--- src/rtl/irq_controller_pkg.sv ---
// Shared constants for the interrupt controller: FSM encoding, timer source index
// and MMIO register offsets for the mask and pending registers.
package irq_controller_pkg;

  localparam int IRQ_NSRC  = 4;
  localparam int IRQ_TIMER = 0;

  localparam logic [7:0] IRQ_MASK_OFS    = 8'h00;
  localparam logic [7:0] IRQ_PENDING_OFS = 8'h04;

  typedef enum logic [1:0] {
    IRQ_IDLE = 2'd0,
    IRQ_REQ  = 2'd1,
    IRQ_SERV = 2'd2
  } irq_state_t;

endpackage

--- src/rtl/irq_prio_enc.sv ---
// Lowest-index-wins priority encoder: bit 0 has the highest priority.
module irq_prio_enc #(
  parameter int NSRC = 4,
  parameter int IDW  = 4
) (
  input  logic [NSRC-1:0] vec,
  output logic            valid,
  output logic [IDW-1:0]  idx
);

  always_comb begin
    valid = |vec;
    idx   = '0;
    // Scan downwards so the lowest set bit is the last one written.
    for (int i = NSRC - 1; i >= 0; i--) begin
      if (vec[i]) idx = IDW'(i);
    end
  end

endmodule

--- src/rtl/irq_controller.sv ---
// CPU-side interrupt controller: edge capture into pending, per-source mask,
// lowest-index priority and a request/ack/eoi handshake with the CPU.
module irq_controller
  import irq_controller_pkg::*;
#(
  parameter int NSRC = IRQ_NSRC,
  parameter int IDW  = 4
) (
  input  logic            clk,
  input  logic            clrn,
  input  logic [NSRC-1:0] irq_src,
  input  logic            global_int_en,
  output logic            irq_to_cpu,
  output logic [IDW-1:0]  int_id,
  input  logic            int_ack,
  input  logic            eoi,
  input  logic            mask_we,
  input  logic [NSRC-1:0] mask_wdata,
  output logic [NSRC-1:0] mask_q,
  output logic [NSRC-1:0] pending_q,
  output logic            in_service,
  output irq_state_t      state
);

  // Handshake: irq_to_cpu is a request qualified by global_int_en while in REQ.
  // An int_ack is accepted only on a cycle where irq_to_cpu is high and int_id
  // is still eligible; acceptance moves to SERV, which lasts until a single eoi.
  // Pulses of int_ack or eoi in any other state are dropped.

  logic [NSRC-1:0] src_s;
  logic [NSRC-1:0] src_d;
  logic [NSRC-1:0] rise;
  logic [NSRC-1:0] eligible;
  logic [NSRC-1:0] id_onehot;
  logic [NSRC-1:0] ack_clr;
  logic            enc_valid;
  logic [IDW-1:0]  enc_idx;
  logic            id_ok;
  logic            ack_take;

  // Input stage plus history register gives the 3-cycle rise-to-request latency.
  assign rise      = src_s & ~src_d;
  assign eligible  = pending_q & mask_q;
  assign id_onehot = NSRC'(1) << int_id;
  assign id_ok     = |(eligible & id_onehot);
  assign ack_take  = (state == IRQ_REQ) && id_ok && int_ack && global_int_en;
  assign ack_clr   = ack_take ? id_onehot : '0;

  assign irq_to_cpu = (state == IRQ_REQ) && global_int_en;
  assign in_service = (state == IRQ_SERV);

  irq_prio_enc #(
    .NSRC (NSRC),
    .IDW  (IDW)
  ) u_prio_enc (
    .vec   (eligible),
    .valid (enc_valid),
    .idx   (enc_idx)
  );

  always_ff @(posedge clk or negedge clrn) begin
    if (!clrn) begin
      src_s <= '0;
      src_d <= '0;
    end else begin
      src_s <= irq_src;
      src_d <= src_s;
    end
  end

  // A new edge on the same cycle as its ack clear leaves the bit set.
  always_ff @(posedge clk or negedge clrn) begin
    if (!clrn) begin
      pending_q <= '0;
      mask_q    <= '0;
    end else begin
      pending_q <= (pending_q & ~ack_clr) | rise;
      if (mask_we) mask_q <= mask_wdata;
    end
  end

  always_ff @(posedge clk or negedge clrn) begin
    if (!clrn) begin
      state  <= IRQ_IDLE;
      int_id <= '0;
    end else begin
      case (state)
        IRQ_IDLE: begin
          if (enc_valid) begin
            state  <= IRQ_REQ;
            int_id <= enc_idx;
          end
        end
        IRQ_REQ: begin
          if (!id_ok)        state <= IRQ_IDLE;
          else if (ack_take) state <= IRQ_SERV;
        end
        IRQ_SERV: begin
          if (eoi) state <= IRQ_IDLE;
        end
        default: state <= IRQ_IDLE;
      endcase
    end
  end

endmodule

--- config.mk ---
export PLATFORM = ihp-sg13g2
export DESIGN_NAME = irq_controller
export DESIGN_NICKNAME = d
export VERILOG_FILES = /design/src/rtl/irq_controller_pkg.sv /design/src/rtl/irq_prio_enc.sv /design/src/rtl/irq_controller.sv
export SDC_FILE = /design/constraint.sdc
export NUM_CORES = 1
export LEC_CHECK = 0
export BUFFER_PORTS_ARGS = -buffer_cell sg13g2_buf_2
export CORE_AREA = 18 18 81 84
export CTS_BUF_LIST = sg13g2_buf_8
export CTS_CLUSTER_SIZE = 8
export DETAILED_ROUTE_END_ITERATION = 12
export DIE_AREA = 0 0 99 102
export PLACE_DENSITY = 0.7
export SLEW_MARGIN = 20
export SYNTH_ARGS = -nofsm -noshare
export SYNTH_HDL_FRONTEND = slang
export SYNTH_HIERARCHICAL = 1
export SYNTH_SLANG_ARGS = --single-unit
--- constraint.sdc ---
create_clock -name clk -period 1.3 [get_ports clk]
set_clock_uncertainty 0.05 [all_clocks]
set_input_delay 0.26 -clock clk [delete_from_list [all_inputs] [get_ports clk]]
set_output_delay 0.26 -clock clk [all_outputs]
set_load 0.02 [all_outputs]
# After elaboration in Yosys (flattened, before gate mapping)
# Cells that the tools add are included.
[totals] ff_bits=22 out_inout_bits=16 word_cells=38 input_bits=14
[classes] shifts=1 mux=10 n_reduce_logical=9 n_bitwise=7 n_eq_ne=5
[op_table] op="4-bit bitwise AND" n=4
[op_table] op="2-bit two-way mux" n=8
[op_table] op="4-bit NOT" n=2
[op_table] op="4-bit OR reduction" n=2
[op_table] op="2-bit one-hot mux with 3 select lines" n=1
[op_table] op="1-bit logical AND" n=4
[op_table] op="4-bit two-way mux" n=1
[op_table] op="2-bit != test, second input constant" n=2
[op_table] op="4-bit OR" n=1
[op_table] op="1-bit by 4-bit << shifter with 4-bit output, first input constant" n=1
[op_table] op="3-bit != test, second input constant" n=1
[op_table] op="3-bit AND reduction" n=1
[op_table] op="2-bit by 1-bit == test with 1-bit output, second input constant" n=1
[op_table] op="2-bit == test, second input constant" n=1
[op_table] op="2-bit zero test" n=1
[op_table] op="2-bit AND reduction" n=1

# Longest topological paths before layout
# Gate-level depths: netlist of the first run.
[logic_depth] word_depth=10 ltp_mapped=6 mapped_depth_nobuf=6

# Hierarchy
# Netlist of the first run, hierarchy kept.
[modules_own_cells] module="irq_controller" seq_area_each_um2=1077.8 n_inst=1 cells_each=74 area_per_inst_um2=1618.4
[modules_own_cells] module="irq_prio_enc" seq_area_each_um2=0.0 n_inst=1 cells_each=9 area_per_inst_um2=83.5

# Least setup slack after synthesis of the first run
# OpenSTA, ideal clock, no wires.
[synth_timing] path_type="flip-flop to flip-flop" start="register mask_q[0]" end="register int_id[1]" setup_slack_ns=0.154 arrival_time_ns=0.973 required_time_ns=1.127 path_stages_with_launch=6 n_path_buf=0 setup_time_ns=0.123 synth_period_minus_slack_ns=1.146 cell_sequence="dfrbpq_1 > and2_1 > nand3b_1 > inv_1 > nor3_1 > mux2_2"
[synth_via] elab_chain_len=3 word_cells_on_any_way=4 cone_classes="1 x mux; 1 x bitwise; 2 x reduce/logical"
[synth_rtl] element="start: declaration" line_no="irq_controller.sv:19" text="output logic [NSRC-1:0] mask_q,"
[synth_rtl] element="start signal: assignment" line_no="irq_controller.sv:78" text="if (mask_we) mask_q <= mask_wdata;"
[synth_rtl] element="4-bit bitwise AND" line_no="irq_controller.sv:43" text="assign eligible = pending_q & mask_q;"
[synth_rtl] element="named net eligible[0]" line_no="irq_controller.sv:33" text="logic [NSRC-1:0] eligible;"
[synth_rtl] element="4-bit OR reduction" line_no="irq_prio_enc.sv:12" text="valid = |vec;"
[synth_rtl] element="named net enc_valid" line_no="irq_controller.sv:36" text="logic enc_valid;"
[synth_rtl] element="2-bit AND reduction (no line)"
[synth_rtl] element="end signal: assignment" line_no="irq_controller.sv:91" text="int_id <= enc_idx;"
[synth_rtl] element="end: declaration" line_no="irq_controller.sv:14" text="output logic [IDW-1:0] int_id,"
# The timed path passes the listed nets, and every way through them passes these cells.
# A chain may end at the register's enable or synchronous reset.

# Worst setup path after layout of the first run
[layout_timing] start="register state[0]" end="output irq_to_cpu"
[layout_via] elab_chain_len=2
[layout_rtl] element="start: declaration" line_no="irq_controller.sv:22" text="output irq_state_t state"
[layout_rtl] element="start signal: assignment" line_no="irq_controller.sv:84" text="state <= IRQ_IDLE;"
[layout_rtl] element="start signal: assignment" line_no="irq_controller.sv:90" text="state <= IRQ_REQ;"
[layout_rtl] element="start signal: assignment" line_no="irq_controller.sv:95" text="if (!id_ok) state <= IRQ_IDLE;"
[layout_rtl] element="2-bit by 1-bit == test with 1-bit output" line_no="irq_controller.sv:49" text="assign irq_to_cpu = (state == IRQ_REQ) && global_int_en;"
[layout_rtl] element="1-bit logical AND" line_no="irq_controller.sv:49"
[layout_rtl] element="end: declaration" line_no="irq_controller.sv:13" text="output logic irq_to_cpu,"
# No other way between the ends.

==> results_dict.tcl, run 1 <==
set metrics [dict create \
    vias 686 \
    pwr-share-clk_pct 22.8 \
    synth_cells 83 \
    hp-class "reg2reg" \
    area_delta_synth_final_pct 24.7 \
    place_ws_ns 0.113 \
    postCtsSetupRepairBufs 0 \
    required_ns 0.99 \
    wl_metal4_um 27 \
    cts.reportedPaths.clkPinSlew_ns 0.03 \
    postRouteAntennaNets 0 \
    multiInputGateArea_sq_um 599 \
    reg2reg_to "pending_q[2]" \
    port_buffers 29 \
    grt_max_degree 9 \
    synth_area_sq_mm 0.00170 \
    slew_viol_final 0 \
    fin_tns_setup_ns 0 \
    root_buffer "buf_8" \
    gp_congestion 0.478 \
    worst_slew_pin_slew_ns 0.230 \
    rsz0062_at_grt "no" \
    antenna_found_initial 0 \
    die_x_um 99 \
    detail_route.wirelength_um 2900 \
    rrSetupSlack_ns 0.26 \
    setup_slack_ns 0.254 \
    timing.slew.headroom_pct 90.8 \
    internal-power_w 0.00152 \
    rows 17 \
    cts_inserted_buffers 5 \
    drt_iter0_markers 45 \
    leakagePower_nw 130 \
    arrival_ns 0.74 \
    diodes 0 \
    pwr-share-seq_pct 55.4 \
    die_y_um 102 \
    nets 136 \
    ys_ff_latch 22 \
    outcome "finished, final reports clean" \
    cp-start-kind "register" \
    combinationalPowerShare_pct 21.8 \
    fill_cells 230 \
    dr.pass1.iters 4 \
    setup-violations-final 0 \
    hold-path-endpoint "src_d[2]" \
    design.core.area_sq_mm 0.00401 \
    overflow 0 \
    p_sw_w 0.000442 \
    dp_hpwl_um 2400 \
    drv_fanout 0 \
    ctsLongestPathBuffers 2 \
    rr_startpoint "state[0]" \
    power_density_mw_per_mm2 927 \
    die-area_sq_mm 0.0101 \
    hold_start "src_s[2]" \
    pin_count 30 \
    slowest_delay_ns 0.21 \
    crit_slowest_cell "dfrbpq_1" \
    taps 0 \
    peakVddDrop_uv 4080 \
    crit_buf_inv 1 \
    hold_violations 0 \
    clock-sinks 22 \
    endpoint_kind "primary output" \
    yosysSeqAreaShare_pct 63.3 \
    cts_hold_buf 0 \
    wl_per_cell_um 23.7 \
    ys.flop_type "dfrbpq_1" \
    layout.area.seq_sq_mm 0.00108 \
    initial_core_util_pct 42.4 \
    drive_gt1_share_pct 32.8 \
    drc 0 \
    path_class "reg2out" \
    htreeDepth 2 \
    fmax_mhz 956 \
    holdWs_ns 0.153 \
    r2r_cells 4 \
    grt_pass1_vias 737 \
    track_usage_pct 4.29 \
    cp_cell_sequence "nor2b_1 > and2_1 > buf_2" \
    period_share_pct 80.4 \
    wl_metal3_um 1140 \
    fin_crit_ns 1.05 \
    yosys_warnings 4 \
    tritoncts "done" \
    power_switching_share_pct 22.5 \
    viasPerCell 5.62 \
    synth_cell_types 20 \
    cts.repair.resized 0 \
    clk_latency_ns 0.14 \
    min_path_cells 0 \
    synth_area_per_cell_sq_um 20.5 \
    cp_top_family "simple AND/OR/NAND/NOR gates" \
    grt_pass1_wl_um 4720 \
    metal2Wirelength_um 1730 \
    cap_violations 0 \
    worst-path-max-fanout 4 \
]
==> layout make-up <==
type	count	area share (%)
sequential	22	50.8
multi-input combinational	56	28.2
timing repair buffer	33	13.8
inverter	2	0.513
clock inverter	2	0.513
tie	2	0.684
clock buffer	5	5.56
==> registers in the layout (all words and copies together) (netlist names) <==
| name | count |
|---|---|
| int_id | 4 |
| state | 2 |
| pending_q | 4 |
| src_d | 4 |
| mask_q | 4 |
| src_s | 4 |
==> through the flow <==
stage               instances  power (W)  instance area, sq um  utilization, %
global route              122    0.00206                  2120            52.9
CTS                       122    0.00198                  2120            52.8
finish                    122    0.00197                  2120            52.9
detailed placement        115    0.00153                  1990            49.5
floorplan                  84    0.00136                  1710               -
global placement          115    0.00151                  1990            49.5
==> per-layer routing <==
| layer | global-route usage (%) | part of all wire, % |
|---|---|---|
| Metal5 | 0 | 0 |
| Metal4 | 0 | 0.93 |
| Metal3 | 6.47 | 39 |
| Metal2 | 11.1 | 60 |
==> power by group through the flow <==
stage	Sequential (W)	Combinational (W)	Clock, W
floorplan	0.00113	0.000227	0
global placement	0.00109	0.000425	0
detailed placement	0.00110	0.000429	0
CTS	0.00109	0.000432	0.000456
global route	0.00110	0.000466	0.000486
finish	0.00109	0.000430	0.000449
==> synth_stat cells (2+ instances only) <==
master | instances | area, sq um
nand2_1 | 4 | 29.0
inv_1 | 2 | 10.9
a21o_1 | 2 | 25.4
mux2_1 | 7 | 127
buf_1 | 2 | 14.5
nor2b_1 | 7 | 63.5
nor3_1 | 6 | 54.4
nand3_1 | 5 | 45.4
nor2b_2 | 2 | 25.4
nor2_1 | 6 | 43.5
a21oi_1 | 4 | 36.3
dfrbpq_1 | 22 | 1080
and2_1 | 7 | 63.5
==> kinds of logic after synthesis <==
family                 count (synthesis)  synth area share [%]
AO/OA/AOI/OAI                          7                  4.48
multiplexers                           8                  8.64
buffers and inverters                  4                  1.49
flip-flops                            22                  63.3
AND/OR/NAND/NOR                       41                  21.6
other                                  1                 0.426
==> placed cells by master (no fill, tap or decap) <==
cell type / instances
buf_2: 29
dfrbpq_1: 22
nor2b_1: 7
and2_1: 7
mux2_1: 7
nor2_1: 6
nor3_1: 5
nand3_1: 5
buf_8: 5
a21oi_1: 4
nand2_1: 4
inv_1: 4
buf_1: 4
a21o_1: 2
nor2b_2: 2
tielo: 2
nor3_2: 1
mux2_2: 1
nand4_1: 1
nand2b_1: 1
a21oi_2: 1
nor2_2: 1
nand3b_1: 1
==> worst max path at each step <==
stage,slack (ns),depth (start not counted),to,startpoint
finish,0.25,3,irq_to_cpu,state[0]
global route,0.16,6,int_id[1],pending_q[1]
CTS,0.1,6,int_id[1],mask_q[3]
detailed placement,0.11,6,int_id[1],mask_q[3]
global placement,0.16,5,int_id[1],mask_q[0]
floorplan,0.15,5,int_id[1],mask_q[0]
No activity file was read; power rests on OpenSTA's default activity.
==> inputs of run 2 (changes only) <==
- clock period: 1.3 -> 1.07 ns (I/O delays scaled with it)
==> results_dict.tcl, run 2 (synthesized netlist as in run 1, its figures left out) <==
set metrics [dict create \
    outcome "finished, final reports clean" \
    fin_tns_setup_ns 0 \
    drive_gt1_share_pct 42.2 \
    initial_core_util_pct 42.4 \
    overflow 0 \
    nets 142 \
    grt_pass1_wl_um 4600 \
    vias 687 \
    cp_cell_sequence "and2_2 > nor2_2 > nand3b_1 > inv_1 > nor3_2 > mux2_2" \
    die-area_sq_mm 0.0101 \
    slowest_delay_ns 0.23 \
    wl_per_cell_um 22.8 \
    critPathLaunch "mask_q[3]" \
    dr.pass1.iters 4 \
    root_buffer "buf_8" \
    design.core.area_sq_mm 0.00401 \
    place_ws_ns 0.0388 \
    cap_violations 0 \
    hold_start "irq_src[3]" \
    viasPerCell 5.37 \
    cts_hold_buf 0 \
    clock-sinks 22 \
    dp_hpwl_um 2330 \
    fin_crit_ns 1.02 \
    hold_violations 0 \
    area_delta_synth_final_pct 28.8 \
    arrival_ns 0.99 \
    peakVddDrop_uv 6020 \
    required_ns 1.04 \
    worst_slew_pin_slew_ns 0.209 \
    detail_route.wirelength_um 2920 \
    die_y_um 102 \
    wl_metal4_um 61 \
    timing.slew.headroom_pct 91.7 \
    leakagePower_nw 125 \
    final_common_cell "buf_2" \
    gp_congestion 0.467 \
    die_x_um 99 \
    drt_iter0_markers 75 \
    mostFrequentLayoutCells "buf_2, dfrbpq_1, buf_1" \
    fin_cells 128 \
    final_util_pct 54.7 \
    postRouteAntennaNets 0 \
    rows 17 \
    grt_pass1_vias 734 \
    dp_cells 117 \
    endpoint_kind "register" \
    tritoncts "done" \
    crit_slowest_cell "mux2_2" \
    path_class "reg2reg" \
    port_buffers 29 \
    drc 0 \
    cts.reportedPaths.clkPinSlew_ns 0.03 \
    track_usage_pct 4.46 \
    diodes 0 \
    clk_latency_ns 0.14 \
    wl_metal3_um 1100 \
    htreeDepth 2 \
    metal2Wirelength_um 1760 \
    hp-class "in2reg" \
    worst-path-max-fanout 5 \
    ctsLongestPathBuffers 2 \
    slew_viol_final 0 \
    cts_inserted_buffers 5 \
    fmax_mhz 978 \
    setup_slack_ns 0.0475 \
    power_density_mw_per_mm2 1100 \
    cp-start-kind "register" \
    pin_count 30 \
    antenna_found_initial 0 \
    taps 0 \
    setup-violations-final 0 \
    period_share_pct 95.6 \
    rsz0062_at_grt "yes" \
    rr_startpoint "mask_q[3]" \
    drv_fanout 0 \
    grt_max_degree 9 \
]
[run 2: final cells by class]
type | instances | area [sq um]
Sequential cell | 22 | 1090
Multi-Input combinational cell | 56 | 606
Tie cell | 2 | 14.5
Clock inverter | 2 | 10.9
Fill cell | 231 | 1820
Inverter | 2 | 12.7
Timing Repair Buffer | 39 | 339
Clock buffer | 5 | 118
[run 2: final timing paths]
kind / end / slack (ns) / depth (start not counted)
setup / recovery: int_id[1] / 0.05 / 6
hold / removal: src_s[3] / 0.11 / 1
setup reg to reg: int_id[1] / 0.05 / 6
hold reg to reg: src_d[1] / 0.15 / 0
max in group asynchronous: int_id[1] / 0.50 / 2
min in group asynchronous: src_d[3] / 0.26 / 1
[run 2: power breakdown]
group          internal [W]  total [W]  switching (W)
sequential          0.00125    0.00132      0.0000653
clock              0.000350   0.000545       0.000195
combinational      0.000267   0.000545       0.000279
total               0.00187    0.00241       0.000539
[run 2: critical path, delay by kind of cell, from the launching register on]
family | cells | cell delay [ns]
buffers and inverters | 1 | 0.04
flip-flops | 1 | 0.19
multiplexers | 1 | 0.23
AND/OR/NAND/NOR | 4 | 0.40
[run 2: timing repair]
item	4_1_cts	5_1_grt
resized for setup	0	12
endpoints found under the setup margin	0	4
setup buffers	0	4
[run 2: routing by layer]
metal | vias up | track usage [%] | share of wire, %
Metal5 | - | 0 | 0
Metal4 | 0 | 0 | 2.1
Metal3 | 15 | 6.54 | 38
Metal1 | 388 | - | -
Metal2 | 284 | 11.8 | 60
[run 2: per-stage QoR]
stage | total power, W | instance area, sq um | hold slack (ns)
5_1_grt | 0.00253 | 2190 | 0.101
2_1_floorplan | 0.00166 | 1720 | 0.141
3_5_place_dp | 0.00187 | 2010 | 0.148
6_report | 0.00241 | 2190 | 0.110
4_1_cts | 0.00242 | 2140 | 0.105
3_3_place_gp | 0.00186 | 2010 | 0.146
